`config.mk`:
```
export PLATFORM = asap7
export DESIGN_NAME = tsc_trig_capture_flat
export DESIGN_NICKNAME = d
export VERILOG_FILES = /design/src/rtl/tsc_pkg.sv /design/src/rtl/tsc_trig_capture_if.sv /design/src/rtl/tsc_ring_mem.sv /design/src/rtl/tsc_trig_capture.sv /design/src/flat_wrapper.sv
export SDC_FILE = /design/constraint.sdc
export NUM_CORES = 1
export LEC_CHECK = 0
export BUFFER_PORTS_ARGS = -buffer_cell BUFx2_ASAP7_75t_R
export CAP_MARGIN = 20
export CORE_MARGIN = 1
export CORE_UTILIZATION = 55
export CORNER = TC
export CTS_BUF_LIST = BUFx4_ASAP7_75t_R BUFx8_ASAP7_75t_R BUFx16f_ASAP7_75t_R
export CTS_CLUSTER_DIAMETER = 30
export DETAILED_ROUTE_END_ITERATION = 12
export PLACE_DENSITY = 0.87
export SYNTH_ARGS = -nofsm -noshare
export SYNTH_HDL_FRONTEND = slang
export SYNTH_SLANG_ARGS = --single-unit
export TNS_END_PERCENT = 100
```
`constraint.sdc`:
```
# times in ps, capacitances in fF
create_clock -name clk -period 345 [get_ports clk]
set_clock_uncertainty 10 [all_clocks]
set_input_delay 51.75 -clock clk [delete_from_list [all_inputs] [get_ports clk]]
set_output_delay 51.75 -clock clk [all_outputs]
set_load 2 [all_outputs]
```
`src/rtl/tsc_pkg.sv`:
```
// rtl/tsc_pkg.sv - shared state encoding, width helpers and defaults for tsc_trig_capture
package tsc_pkg;

    typedef enum logic [2:0] {
        ST_IDLE,
        ST_RUN,
        ST_POST,
        ST_HOLD,
        ST_SEND
    } state_t;

    localparam int DEF_DATA_W   = 8;
    localparam int DEF_DEPTH    = 16;
    localparam int DEF_PRE_TRIG = 4;
    localparam int DEF_TS_W     = 32;
    localparam int DEF_NUM_TRIG = 4;

    // $clog2 that never returns zero, so single-entry fields still get one bit
    function automatic int clog2_min1(input int n);
        return (n <= 2) ? 1 : $clog2(n);
    endfunction

    function automatic int chan_w(input int num_trig);
        return clog2_min1(num_trig);
    endfunction

    function automatic int ptr_w(input int depth);
        return clog2_min1(depth);
    endfunction

    // Fill counter must be able to hold the value DEPTH itself
    function automatic int fill_w(input int depth);
        return $clog2(depth + 1);
    endfunction

endpackage

```
`src/rtl/tsc_trig_capture_if.sv`:
```
// rtl/tsc_trig_capture_if.sv - readout stream handshake between capture block and host path
interface tsc_trig_capture_if
    import tsc_pkg::*;
#(
    parameter int DATA_W = DEF_DATA_W
) ();

    logic [DATA_W-1:0] rd_data;
    logic              rd_valid;
    logic              rd_ready;
    logic              rd_last;

    modport master (
        output rd_data,
        output rd_valid,
        output rd_last,
        input  rd_ready
    );

    modport slave (
        input  rd_data,
        input  rd_valid,
        input  rd_last,
        output rd_ready
    );

endinterface

```
`src/rtl/tsc_ring_mem.sv`:
```
// rtl/tsc_ring_mem.sv - DEPTH x DATA_W sample store, synchronous write, asynchronous read
module tsc_ring_mem
    import tsc_pkg::*;
#(
    parameter int DATA_W = DEF_DATA_W,
    parameter int DEPTH  = DEF_DEPTH,
    localparam int AW    = ptr_w(DEPTH)
) (
    input  logic              clk,
    input  logic              we,
    input  logic [AW-1:0]     waddr,
    input  logic [DATA_W-1:0] wdata,
    input  logic [AW-1:0]     raddr,
    output logic [DATA_W-1:0] rdata
);

    logic [DATA_W-1:0] mem [DEPTH];

    always_ff @(posedge clk) begin
        if (we) begin
            mem[waddr] <= wdata;
        end
    end

    assign rdata = mem[raddr];

endmodule

```
`src/rtl/tsc_trig_capture.sv`:
```
// rtl/tsc_trig_capture.sv - pre/post-trigger ring capture with timestamped trigger and streamed readout
module tsc_trig_capture
    import tsc_pkg::*;
#(
    parameter int DATA_W   = DEF_DATA_W,
    parameter int DEPTH    = DEF_DEPTH,
    parameter int PRE_TRIG = DEF_PRE_TRIG,
    parameter int TS_W     = DEF_TS_W,
    parameter int NUM_TRIG = DEF_NUM_TRIG
) (
    input  logic                        clk,
    input  logic                        reset,
    input  logic                        start,
    input  logic                        send_buf,
    input  logic [DATA_W-1:0]           data,
    input  logic [NUM_TRIG-1:0]         trig,
    input  logic [NUM_TRIG-1:0]         trig_mask,
    tsc_trig_capture_if.master          rd,
    output logic                        complete,
    output logic [TS_W-1:0]             trig_time,
    output logic [chan_w(NUM_TRIG)-1:0] trig_chan,
    output logic                        triggered,
    output logic                        armed,
    output logic                        ready
);

    localparam int AW        = ptr_w(DEPTH);
    localparam int FW        = fill_w(DEPTH);
    localparam int CW        = chan_w(NUM_TRIG);
    localparam int POST_LOAD = DEPTH - PRE_TRIG - 1;

    state_t              state;
    logic [AW-1:0]       wr_ptr;
    logic [AW-1:0]       rd_ptr;
    logic [AW-1:0]       rd_cnt;
    logic [AW-1:0]       post;
    logic [FW-1:0]       fill;
    logic [TS_W-1:0]     timer;
    logic [NUM_TRIG-1:0] trig_q;
    logic [NUM_TRIG-1:0] trig_edge;
    logic [CW-1:0]       edge_chan;
    logic                sampling;
    logic                go_run;
    logic                xfer;

    assign sampling  = (state == ST_RUN) || (state == ST_POST);
    assign go_run    = start && ((state == ST_IDLE) || (state == ST_HOLD));
    assign xfer      = rd.rd_valid && rd.rd_ready;
    assign trig_edge = trig & ~trig_q & trig_mask;
    assign armed     = (state == ST_RUN) && (fill >= FW'(PRE_TRIG));

    // Lowest-numbered channel wins when several lines rise together
    always_comb begin
        edge_chan = '0;
        for (int i = NUM_TRIG - 1; i >= 0; i--) begin
            if (trig_edge[i]) begin
                edge_chan = CW'(i);
            end
        end
    end

    tsc_ring_mem #(
        .DATA_W (DATA_W),
        .DEPTH  (DEPTH)
    ) u_mem (
        .clk    (clk),
        .we     (sampling),
        .waddr  (wr_ptr),
        .wdata  (data),
        .raddr  (rd_ptr),
        .rdata  (rd.rd_data)
    );

    always_ff @(posedge clk) begin
        if (reset) begin
            state       <= ST_IDLE;
            ready       <= 1'b1;
            wr_ptr      <= '0;
            rd_ptr      <= '0;
            rd_cnt      <= '0;
            post        <= '0;
            fill        <= '0;
            timer       <= '0;
            trig_q      <= '0;
            rd.rd_valid <= 1'b0;
            rd.rd_last  <= 1'b0;
            complete    <= 1'b0;
            triggered   <= 1'b0;
            trig_time   <= '0;
            trig_chan   <= '0;
        end else begin
            trig_q   <= trig;
            complete <= 1'b0;

            if (sampling) begin
                wr_ptr <= wr_ptr + AW'(1);
                timer  <= timer + TS_W'(1);
                if (fill != FW'(DEPTH)) begin
                    fill <= fill + FW'(1);
                end
            end

            // start outranks send_buf in HOLD
            if (go_run) begin
                state     <= ST_RUN;
                ready     <= 1'b0;
                timer     <= '0;
                wr_ptr    <= '0;
                fill      <= '0;
                triggered <= 1'b0;
            end else begin
                case (state)
                    ST_RUN: begin
                        if (armed && (|trig_edge)) begin
                            trig_time <= timer;
                            trig_chan <= edge_chan;
                            triggered <= 1'b1;
                            post      <= AW'(POST_LOAD);
                            // With PRE_TRIG = DEPTH-1 the trigger sample is also the last one
                            if (POST_LOAD == 0) begin
                                state <= ST_HOLD;
                                ready <= 1'b1;
                            end else begin
                                state <= ST_POST;
                            end
                        end
                    end
                    ST_POST: begin
                        post <= post - AW'(1);
                        if (post == AW'(1)) begin
                            state <= ST_HOLD;
                            ready <= 1'b1;
                        end
                    end
                    ST_HOLD: begin
                        if (send_buf) begin
                            state       <= ST_SEND;
                            ready       <= 1'b0;
                            rd_ptr      <= wr_ptr;
                            rd_cnt      <= '0;
                            rd.rd_valid <= 1'b1;
                            rd.rd_last  <= 1'b0;
                        end
                    end
                    ST_SEND: begin
                        if (xfer) begin
                            rd_ptr     <= rd_ptr + AW'(1);
                            rd_cnt     <= rd_cnt + AW'(1);
                            rd.rd_last <= (rd_cnt == AW'(DEPTH - 2));
                            if (rd.rd_last) begin
                                rd.rd_valid <= 1'b0;
                                rd.rd_last  <= 1'b0;
                                complete    <= 1'b1;
                                state       <= ST_HOLD;
                                ready       <= 1'b1;
                            end
                        end
                    end
                    default: ;
                endcase
            end
        end
    end

endmodule

```
`src/flat_wrapper.sv`:
```
// flat-port wrapper written by rule: the top's interface ports become plain ports
module tsc_trig_capture_flat import tsc_pkg::*;
#(
    parameter int DATA_W   = DEF_DATA_W,
    parameter int DEPTH    = DEF_DEPTH,
    parameter int PRE_TRIG = DEF_PRE_TRIG,
    parameter int TS_W     = DEF_TS_W,
    parameter int NUM_TRIG = DEF_NUM_TRIG
)
  (clk, reset, start, send_buf, data, trig, trig_mask, complete, trig_time, trig_chan, triggered, armed, ready, rd_rd_data, rd_rd_valid, rd_rd_last, rd_rd_ready);
  tsc_trig_capture_if #(.DATA_W(DATA_W)) rd_i ();
  input  logic clk;
  input  logic reset;
  input  logic start;
  input  logic send_buf;
  input  logic [DATA_W-1:0] data;
  input  logic [NUM_TRIG-1:0] trig;
  input  logic [NUM_TRIG-1:0] trig_mask;
  output logic complete;
  output logic [TS_W-1:0] trig_time;
  output logic [chan_w(NUM_TRIG)-1:0] trig_chan;
  output logic triggered;
  output logic armed;
  output logic ready;
  output wire logic [$bits(rd_i.rd_data)-1:0] rd_rd_data;
  output wire logic [$bits(rd_i.rd_valid)-1:0] rd_rd_valid;
  output wire logic [$bits(rd_i.rd_last)-1:0] rd_rd_last;
  input wire logic [$bits(rd_i.rd_ready)-1:0] rd_rd_ready;
  assign rd_rd_data = rd_i.rd_data;
  assign rd_rd_valid = rd_i.rd_valid;
  assign rd_rd_last = rd_i.rd_last;
  assign rd_i.rd_ready = rd_rd_ready;
  tsc_trig_capture #(.DATA_W(DATA_W), .DEPTH(DEPTH), .PRE_TRIG(PRE_TRIG), .TS_W(TS_W), .NUM_TRIG(NUM_TRIG)) u_core (.clk(clk), .reset(reset), .start(start), .send_buf(send_buf), .data(data), .trig(trig), .trig_mask(trig_mask), .rd(rd_i), .complete(complete), .trig_time(trig_time), .trig_chan(trig_chan), .triggered(triggered), .armed(armed), .ready(ready));
endmodule
```
* Word-level counts from Yosys, hierarchy flattened
Memory sizes are Yosys's and may differ from the RTL's. A register that Yosys moved wholly into a read port is not among the register bits. Index checks and enable logic that the tools add are counted.
Word-level totals: input port bits 21, bits in registers 99, RAM bits 128, memories 1
Memory list:
- u_core.u_mem.mem | depth 16, width 8, rd ports 1, clocked after memory_dff 1, write ports 1, line tsc_ring_mem.sv:17 | logic [DATA_W-1:0] mem [DEPTH];
Operators by class: add/sub/neg operators 6, equality and inequality tests 17, multiplexer cells 37, $lt $le $gt $ge 1, reduce and logical (&&, ||, !) cells 24, bitwise gates (word level) 6
Operator list (count):
- $add 32x1->32 const B | 1
- $mux 4 | 7
- $pmux 4 s2 | 3
- $mux 3 | 5
- $mux 1 | 14
- $add 4x1->4 const B | 3
- $pmux 3 s4 | 1
- $reduce_and 6->1 | 2
- $reduce_and 5->1 | 2
- $ne 3x2->1 const B | 3
- $and 4x4->4 | 2
- $mux 2 | 4
- $reduce_bool 4->1 | 2
- $reduce_or 4->1 | 2
- $eq 3x2->1 const B | 2
- $ne 2x2->1 const B | 3
- $ne 3x1->1 const B | 2
- $reduce_and 3->1 | 2
- $add 5x1->5 const B | 1
- $ge 5x3->1 const B | 1
- $ne 5x5->1 const B | 1
- $reduce_bool 5->1 | 1
- $eq 4x1->1 const B | 1
- $eq 4x4->1 const B | 1
- 15 further kinds | 25

* Longest topological paths before layout
Gate-level depths: netlist of the first run.
depth in word-level cells 8, depth in mapped cells 9, depth with buffers taken out 6

* By module
From an unflattened synthesis of the first run, not the netlist that was laid out.
Second synthesis, totals: cells, all modules 1223, area total of the unflattened synthesis 158.266 µm²
Modules (own cells, without submodules):
- tsc_ring_mem | area an instance 90.454 µm², seq. area each 37.325 µm², times used 1, cells an instance 694
- tsc_trig_capture | area an instance 67.812 µm², seq. area each 28.868 µm², times used 1, cells an instance 529

* Least setup slack after synthesis of the first run
No wires, ideal clock.
kind register to register, start register u_core.state[1], end register u_core.timer[20], setup time 17.2 ps, buffers on the path 2, slack -7.6 ps, stages on the path, launching flop included 9, data arrival time 325.4 ps, cells stage by stage DFFHQNx1 XNOR2x1 OR3x1 BUFx3 OR3x1 BUFx3 OR5x1 XOR2x2 AND2x2
Between the ends: longest elaborated chain between the ends 4, elaborated cells on any way between the ends 8
Ends and longest elaborated chain:
- from (decl) | line tsc_trig_capture.sv:32 | state_t state;
- from (signal assigned) | line tsc_trig_capture.sv:76 | state <= ST_IDLE;
- from (signal assigned) | line tsc_trig_capture.sv:105 | state <= ST_RUN;
- from (signal assigned) | line tsc_trig_capture.sv:121 | state <= ST_HOLD;
- $eq 3x2->1 or $logic_not 3->1 (tied branches) | line tsc_trig_capture.sv:47 | assign go_run = start && ((state == ST_IDLE) || (state == ST_HOLD));
- $logic_or 1x1->1 | line tsc_trig_capture.sv:47
- $logic_and 1x1->1 | line tsc_trig_capture.sv:47
- $reduce_or 2->1 (no line)
- to (signal assigned) | line tsc_trig_capture.sv:97 | timer <= timer + TS_W'(1);
- to (decl) | line tsc_trig_capture.sv:38 | logic [TS_W-1:0] timer;
Parallel ways exist; a longest one is shown, timed or not. A chain may end at the register's enable or synchronous reset.

==> impl_metrics.yaml, run 1 <==
synth:
  synth_seq_cells: 231
  ys.flop_type: "DFFHQNx1"
  synth_xor_area_frac: 0.0221
  syn_nets: 1223
  ys_seq_area_frac: 0.440
  synthDistinctLibCells: 30
  synth_most_common_cell: "DFFHQNx1"
  yosysWarnings: 1
  syn_area_per_cell_um2: 0.127
  synth_cells: 1202
  synthArstFlopShare: 0
  synth-compound-area-share: 0.227
  synth_top_area_share: 0.440
  synth_adder_area_share: 0
  synth_common_cells: "231 x DFFHQNx1, 155 x NAND2x1, 127 x AO21x1, 127 x INVx1, 94 x OA211x2"
  synth_comb_area_leader: "simple AND/OR/NAND/NOR gates"
  syn_area_um2: 153
  yosys.area.top_type: "DFFHQNx1"
  synth_simple_gate_area_frac: 0.237
  synth_area_leaders: "DFFHQNx1 44%, NAND2x1 8.9%, AO21x1 7.3%"
sta:
  hold_viol_final: 0
  setup_ws_ps: -89.6
  setup_violations: 20
  max_freq_ghz: 2.30
  grt_setup_unrepaired: "true"
  period_share: 1.26
  layout_min_cycle_time_ps: 435
  worst_pin_slew_ps: 122
  slew_violations: 0
  max_slew_margin: 0.619
die:
  ioPinCount: 69
  fp.coreArea_um2: 274
  fp.dieH_um: 18.7
  die-area_um2: 349
  start_util: 0.559
  fp.dieW_um: 18.7
  rows: 61
route:
  first_pass_iters: 6
  routedWlPerCell_um: 2.09
  dr.first_iter.drc_count: 317
  wl_m4_um: 355
  wl_m3_um: 1510
  m2_length_um: 1100
  antenna_left: 0
  vias: 10900
  wirelength_um: 3030
  via_per_inst: 7.49
  drc: 0
layout:
  n_antenna_cell: 0
  syn_to_final_growth_pct: 12.6
  final_cells: 1450
  fillers: 1235
  drive_gt1_frac: 0.353
  nNetsFinal: 1332
grt:
  grt_usage: 0.102
  grt_pass1_wl_um: 4770
  grt_max_degree: 58
  overflow: 0
  grt_pass1_vias: 9837
pwr:
  p_comb_frac: 0.094
  p_seq_frac: 0.522
  p_clk_frac: 0.384
  ir_drop_uv: 8200
  power.leakage_nw: 185
  p_int_mw: 1.30
  power_density_nw_per_um2: 9680
  p_switching_mw: 0.374
  switching_share: 0.224
cts:
  tritoncts: "done"
  clockBufferDepth: 3
  cts_buffers: 28
  clk_latency_ps: 100
  htreeDepth: 1
  path_clk_slew_ps: 16
  cts_sinks: 231
  cts-root-buf: "BUFx4"
placed_design:
  io_buffers: 68
  place.gp.congestion: 0.603
  dpl_worst_slack_ps: 16.5
  placedCellCount: 1359
  dpl.hpwl_um: 1990
critical_path:
  regToRegStartpoint: "u_core.state[1]$_SDFFE_PP0P_"
  cp_max_fo: 20
  cp-end-kind: "output pin"
  critPathLaunchType: "flop"
  arrival_ps: 373
  crit_required_ps: 283
  path_class: "flop to output pin"
outcome:
  status: "finished with violations"
  violations: "setup timing"
job:
  drv_cap: 0
min_path:
  hp-class: "primary input to flop"
  min_from: "trig_mask[0]"
-- layer usage --
layer  vias up  part of all wire  global-route usage
M7           -                 0                   0
M6           0                 0                   0
M5           0             0.022              0.0180
M4          72              0.12              0.0262
M3         689              0.50               0.215
M2        5878              0.36               0.238
M1        4226                 -                   -
-- cell usage in the layout, fill, tap and decap left out, drive strengths merged, types with 2 or more instances in the layout --
master,count
AND2,36
AND3,36
AND4,5
AO21,127
AO221,2
AO32,2
AO33,2
AOI21,3
AOI211,2
BUF,195
DFFHQN,231
INV,136
NAND2,155
NOR2,84
OA21,83
OA211,94
OAI21,19
OR2,21
OR3,51
OR4,16
OR5,3
XNOR2,3
XOR2,18
-- layout make-up --
class,count,area (um2),area share
Timing Repair Buffer,156,14.4,0.0834
Tap cell,122,3.56,0.0206
Clock inverter,8,0.510,0.00296
Clock buffer,39,6.39,0.0370
Timing Repair inverter,1,0.0437,0.000254
Sequential cell,231,67.4,0.391
Multi-Input combinational cell,766,74.5,0.432
Inverter,127,5.64,0.0327
-- through the flow --
step                hold WS (ps)  instance area [um2]  setup TNS (ps)  utilization  power [mW]
floorplan                   48.8                  153           -5.23            -        1.01
global placement            55.7                  160               0        0.585        1.04
detailed placement          55.3                  160               0        0.585        1.05
CTS                         1.49                  171            -666        0.625        1.67
global route               0.687                  172            -785        0.630        1.70
finish                      5.98                  172            -710        0.630        1.67
-- worst paths after layout --
check / slack [ps] / end / depth (start not counted)
worst max-delay path: -90 / rd_rd_data[3] / 8
worst min-delay path: 6 / u_core.trig_chan[1]$_SDFFE_PP0P_ / 4
worst max register to register: -5 / u_core.trig_time[11]$_SDFFE_PP0P_ / 9
worst min register to register: 55 / u_core.rd.rd_valid$_SDFFE_PP0P_ / 1
-- flip-flops by register name, summed over array words and instances (netlist names), 5 cells and up, named ones only --
register	cells
u_core.u_mem.mem	128
u_core.fill	5
u_core.trig_time	32
u_core.timer	32
-- logic make-up (layout without fill, tap and decap cells) --
group	Yosys count	in the layout
AO/OA/AOI/OAI	337	337
XOR/XNOR	21	21
buffers and inverters	205	331
flip-flops	231	231
AND/OR/NAND/NOR	408	408
-- power by group through the flow --
stage	clock, mW	sequential [mW]	combinational [mW]
5_1_grt	0.669	0.872	0.163
6_report	0.641	0.872	0.157
3_3_place_gp	0	0.897	0.146
4_1_cts	0.643	0.872	0.155
2_1_floorplan	0	0.895	0.118
3_5_place_dp	0	0.898	0.147
-- what timing repair did --
action	in CTS	in global routing
gates cloned	4	3
hold buffers	24	0
setup buffers	8	5
endpoints found under the setup margin	9	10
hold endpoints to repair	141	0
pin swaps	1	21
gates resized for setup	30	14
-- worst max-delay path, cell delays in order (launching register included) --
cell	delay, ps
DFFHQNx2	57
BUFx6f	25
BUFx6f	30
NAND2x1	15
OA211x2	38
AO21x1	25
OA211x2	32
AO21x1	24
BUFx3	20
No activity file was read; power rests on OpenSTA's default activity.
==> run 2: changes to the inputs <==
Settings changed: ABC_AREA set to 1.
==> run 2 against run 1 <==
- the flow still finishes with violations (setup timing)
- count of clock-buffer cells in the layout increased by 3
- combinational power rose to 2.6 times the previous value
- final cell count grew 5.4%
- clock power about the same
- sequential power is 11% higher
- first-iteration DRC count down 49%
- largest cell class unchanged
- sequential share of layout area decreased by 2.2 points
- critical endpoint unchanged
- final area rose by 6.1%
- register-to-register slack improved by 17 ps
- critical path depth grew 1
==> impl_metrics.yaml, run 2 <==
layout:
  regArea_um2: 67.4
  drive_gt1_frac: 0.239
  multi_input_area_um2: 85.8
  largest_reg_flops: 128
  fin_area_um2: 183
  regMostFlops: "u_core.u_mem.mem"
  final_common_cell: "DFFHQNx1"
  syn_to_final_growth_pct: 9.91
  fillers: 1358
  biggestRegsByFlops: "u_core.u_mem.mem (128), u_core.timer (32), u_core.trig_time (32)"
  n_antenna_cell: 0
  nNetsFinal: 1404
  most-common-layout-cells: "228 x DFFHQNx1, 183 x AO21x1, 175 x NAND2x1"
synth:
  syn_area_um2: 166
  ys.flop_type: "DFFHQNx1"
  syn_nets: 1315
  synth_cells: 1294
  synthArstFlopShare: 0
  synthDistinctLibCells: 35
  synth_area_leaders: "DFFHQNx1 40%, AO21x1 9.6%, NAND2x1 9.2%"
  synth_seq_cells: 231
  yosysWarnings: 1
  syn_area_per_cell_um2: 0.129
  ys_seq_area_frac: 0.405
  synth_most_common_cell: "DFFHQNx1"
  synth_common_cells: "231 x DFFHQNx1, 183 x AO21x1, 175 x NAND2x1"
  synth_top_area_share: 0.405
  yosys.area.top_type: "DFFHQNx1"
route:
  drc: 0
  dr.first_iter.drc_count: 162
  routedWlPerCell_um: 2.05
  vias: 11200
  via_per_inst: 7.36
  wirelength_um: 3130
  antenna_left: 0
  first_pass_iters: 4
cts:
  clockBufferDepth: 3
  htreeDepth: 1
  path_clk_slew_ps: 16
  cts_buffers: 27
  cts-root-buf: "BUFx4"
  tritoncts: "done"
  cts_sinks: 231
  clk_latency_ps: 100
critical_path:
  cp_max_fo: 8
  crit_required_ps: 283
  critPathSlowestCell: "DFFHQNx2"
  path_class: "flop to output pin"
  critPathLaunchType: "flop"
  crit_chain: "BUFx6f > BUFx16f > AO21x1 > AO21x1 > NAND2x1 > NAND2x1 > AOI21x1 > AO21x1 > BUFx3"
  cp-end-kind: "output pin"
  cpMostUsedCell: "AO21x1"
  arrival_ps: 354
  worst_path_largest_cell_delay_ps: 70
outcome:
  status: "finished with violations"
  violations: "setup timing"
sta:
  grt_setup_unrepaired: "true"
  setup_ws_ps: -71.2
  setup_violations: 8
  period_share: 1.21
  worst_pin_slew_ps: 168
  slew_violations: 0
  max_freq_ghz: 2.40
  layout_min_cycle_time_ps: 416
  holdWs_ps: 9.57
  max_slew_margin: 0.474
  hold_viol_final: 0
grt:
  grt_pass1_wl_um: 5070
  grt_max_degree: 37
  grt_usage: 0.0999
  overflow: 0
  grt_pass1_vias: 10600
min_path:
  hp-class: "primary input to flop"
pwr:
  p_comb_frac: 0.202
  p_clk_frac: 0.318
  power.leakage_nw: 187
  switching_share: 0.278
  ir_drop_uv: 3570
  power_density_nw_per_um2: 11000
  p_switching_mw: 0.562
  p_int_mw: 1.46
  p_seq_frac: 0.480
job:
  drv_cap: 0
placed_design:
  io_buffers: 68
  dpl.hpwl_um: 2090
  place.gp.congestion: 0.553
  detailed_place.area_um2: 171
die:
  fp.coreArea_um2: 300
  rows: 64
  ioPinCount: 69
  start_util: 0.556
  fp.dieH_um: 19.4
  die-area_um2: 376
  fp.dieW_um: 19.4
[run 2: kinds of logic (layout without fill, tap and decap cells)]
| family | Yosys count | count (layout) | share of synthesized area |
|---|---|---|---|
| simple gates | 409 | 409 | 0.233 |
| compound gates | 449 | 449 | 0.277 |
| buf+inv | 200 | 306 | 0.0803 |
| flops | 231 | 231 | 0.405 |
| xor+xnor | 5 | 5 | 0.00482 |
[run 2: power by group through the flow]
stage	clock, mW	combinational [mW]	sequential (mW)
floorplan	0	0.331	0.991
global placement	0	0.377	0.996
detailed placement	0	0.383	0.997
global route	0.671	0.427	0.970
CTS	0.644	0.404	0.968
finish	0.642	0.407	0.968
[run 2: critical path, delay by kind of cell, from the launching register on]
| kind | cells | cell delay [ps] |
|---|---|---|
| compound gates | 4 | 82 |
| buf+inv | 3 | 72 |
| flops | 1 | 70 |
| simple gates | 2 | 28 |
[run 2: final cells by class]
class,instances,share of cell area
Multi-Input combinational cell,863,0.469
Sequential cell,231,0.368
Timing Repair Buffer,148,0.0769
Clock buffer,42,0.0362
Inverter,112,0.0277
Tap cell,128,0.0204
Clock inverter,4,0.00143
[run 2: routing by layer]
layer  vias up  track usage  routed length, um
M6           0            0                  0
M1        4433            -                  -
M5           0       0.0186                 73
M7           -            0                  0
M4          80       0.0199                320
M2        6116        0.225               1120
M3         620        0.218               1620
[run 2: final timing paths]
kind,end,cells after the start,start,slack [ps]
max,rd_rd_data[3],9,flop,-71
min,u_core.state[0]$_SDFFE_PP0P_,4,reset,10
max reg2reg,flop,6,u_core.state[2]$_SDFFE_PP0P_,12
min reg2reg,u_core.u_mem.mem[15][0]$_DFFE_PP_,1,u_core.u_mem.mem[15][0]$_DFFE_PP_,41
[run 2: stage by stage]
step	worst slack (ps)	instances	power, mW	setup TNS, ps	util
6_report	-71.2	1528	2.02	-556	0.611
5_1_grt	-85.5	1528	2.07	-662	0.611
4_1_cts	-70.8	1522	2.02	-539	0.609
3_5_place_dp	1.01	1437	1.38	0	0.570
3_3_place_gp	8.23	1437	1.37	0	0.570
2_1_floorplan	21.8	1294	1.32	0	-
[run 2: what timing repair did]
| action | 4_1_cts | 5_1_grt |
|---|---|---|
| cloned | 4 | 1 |
| setup buffers | 9 | 1 |
| hold buffers | 26 | 4 |
| endpoints found under the setup margin | 9 | 9 |
| endpoints found under the hold margin | 26 | 12 |
| pin swaps | 5 | 12 |
| gates resized for setup | 30 | 1 |
==> run 3: changes to the inputs <==
Settings changed: CTS_BUF_LIST BUFx4_ASAP7_75t_R BUFx8_ASAP7_75t_R BUFx16f_ASAP7_75t_R to not set.
==> run 3 against run 2 <==
- the flow still finishes with violations (setup timing)
- hold slack got worse by 5.6 ps
- largest power group unchanged
- highest routed layer unchanged
- setup slack improved by 2.6 ps
- sequential power about the same
- die area stayed put
==> impl_metrics.yaml, run 3 (same netlist as run 2, synthesis figures left out) <==
cts:
  cts_buffers: 27
  cts-root-buf: "BUFx4"
  clk_latency_ps: 100
  htreeDepth: 1
  cts_sinks: 231
  clockBufferDepth: 3
  path_clk_slew_ps: 15
  tritoncts: "done"
min_path:
  hp-class: "primary input to flop"
sta:
  worst_pin_slew_ps: 165
  grt_setup_unrepaired: "true"
  slew_violations: 0
  max_slew_margin: 0.484
  setup_violations: 8
  max_freq_ghz: 2.42
  setup_ws_ps: -68.6
  hold_viol_final: 0
  period_share: 1.20
  layout_min_cycle_time_ps: 414
placed_design:
  io_buffers: 68
  place.gp.congestion: 0.553
  dpl.hpwl_um: 2090
layout:
  fillers: 1358
  regMostFlops: "u_core.u_mem.mem"
  utilization: 0.610
  final_common_cell: "DFFHQNx1"
  multi_input_area_um2: 85.8
  regArea_um2: 67.4
  drive_gt1_frac: 0.239
  n_antenna_cell: 0
  largest_reg_flops: 128
  most-common-layout-cells: "228 x DFFHQNx1, 183 x AO21x1, 175 x NAND2x1"
  nNetsFinal: 1404
  syn_to_final_growth_pct: 9.73
  biggestRegsByFlops: "u_core.u_mem.mem (128), u_core.timer (32), u_core.trig_time (32)"
die:
  ioPinCount: 69
  rows: 64
  start_util: 0.556
  fp.dieH_um: 19.4
  fp.dieW_um: 19.4
  fp.coreArea_um2: 300
  die-area_um2: 376
route:
  via_per_inst: 7.27
  vias: 11100
  m2_length_um: 1120
  dr.first_iter.drc_count: 180
  wirelength_um: 3130
  antenna_left: 0
  wl_m3_um: 1620
  first_pass_iters: 4
  routedWlPerCell_um: 2.05
  wl_m4_um: 319
  drc: 0
pwr:
  ir_drop_uv: 4030
  power_mw: 1.99
  power.leakage_nw: 187
  power_density_nw_per_um2: 10900
critical_path:
  arrival_ps: 352
  crit_required_ps: 283
  critPathLaunchType: "flop"
  cp-end-kind: "output pin"
  cp_max_fo: 5
  path_class: "flop to output pin"
outcome:
  violations: "setup timing"
  status: "finished with violations"
grt:
  grt_usage: 0.0993
  grt_max_degree: 37
  grt_pass1_wl_um: 5040
  grt_pass1_vias: 10600
  overflow: 0
job:
  drv_cap: 0
## run 3: cell count changes in the layout (fill, tap and decap cells not counted), sizes merged
cell and delta:
INV -2, BUF +2
## run 3: final timing paths
path | to | from | cells after the start | slack [ps]
min | u_core.trig_chan[0]$_SDFFE_PP0P_ | trig_mask[0] | 5 | 4
max reg2reg | flop | u_core.state[2]$_SDFFE_PP0P_ | 6 | 13
max | rd_rd_data[6] | flop | 9 | -69
min reg2reg | u_core.u_mem.mem[3][7]$_DFFE_PP_ | u_core.u_mem.mem[3][7]$_DFFE_PP_ | 1 | 41
## run 3: final cells by class
class	instances	share of cell area
Clock inverter	2	0.000798
Clock buffer	44	0.0348
Tap cell	128	0.0204
Inverter	112	0.0278
Sequential cell	231	0.369
Timing Repair Buffer	148	0.0775
Multi-Input combinational cell	863	0.470
## run 3: through the flow
step	setup TNS, ps	setup slack (ps)	cells	instance area [um2]	hold slack (ps)
final	-537	-68.6	1528	183	4.00
after global routing	-644	-82.6	1528	183	0.744
after CTS	-533	-70.1	1518	182	0.0602
after detailed placement	0	1.01	1437	171	41.0
after global placement	0	8.23	1437	171	40.5
after floorplan	0	21.8	1294	166	39.2
## run 3: where the power goes
group | switching [mW] | leakage, nW | internal, mW | total, mW
Clock | 0.278 | 8.42 | 0.338 | 0.615
Combinational | 0.230 | 128 | 0.177 | 0.407
Sequential | 0.0546 | 50.4 | 0.913 | 0.967
Total | 0.562 | 187 | 1.43 | 1.99
## run 3: what timing repair did
item / in CTS / in global routing
endpoints found under the setup margin: 9 / 9
cloned: 4 / 2
resized for setup: 30 / 4
hold buffers: 22 / 7
setup buffers: 9 / 1
endpoints found under the hold margin: 20 / 22
pin swaps: 5 / 7
## run 3: worst max-delay path: stages (launching register included)
cell	delay, ps
DFFHQNx2	66
INVx4	15
BUFx6f	24
BUFx12f	18
AO21x1	21
AO21x1	25
AO21x1	24
AOI21x1	15
AO21x1	23
BUFx3	18
## run 3: per-layer routing
metal / GRT usage / vias up / share of wire
M7: 0 / - / 0
M3: 0.217 / 592 / 0.52
M2: 0.224 / 6004 / 0.36
M1: - / 4433 / -
M4: 0.0194 / 75 / 0.10
M6: 0 / 0 / 0
M5: 0.0181 / 0 / 0.022
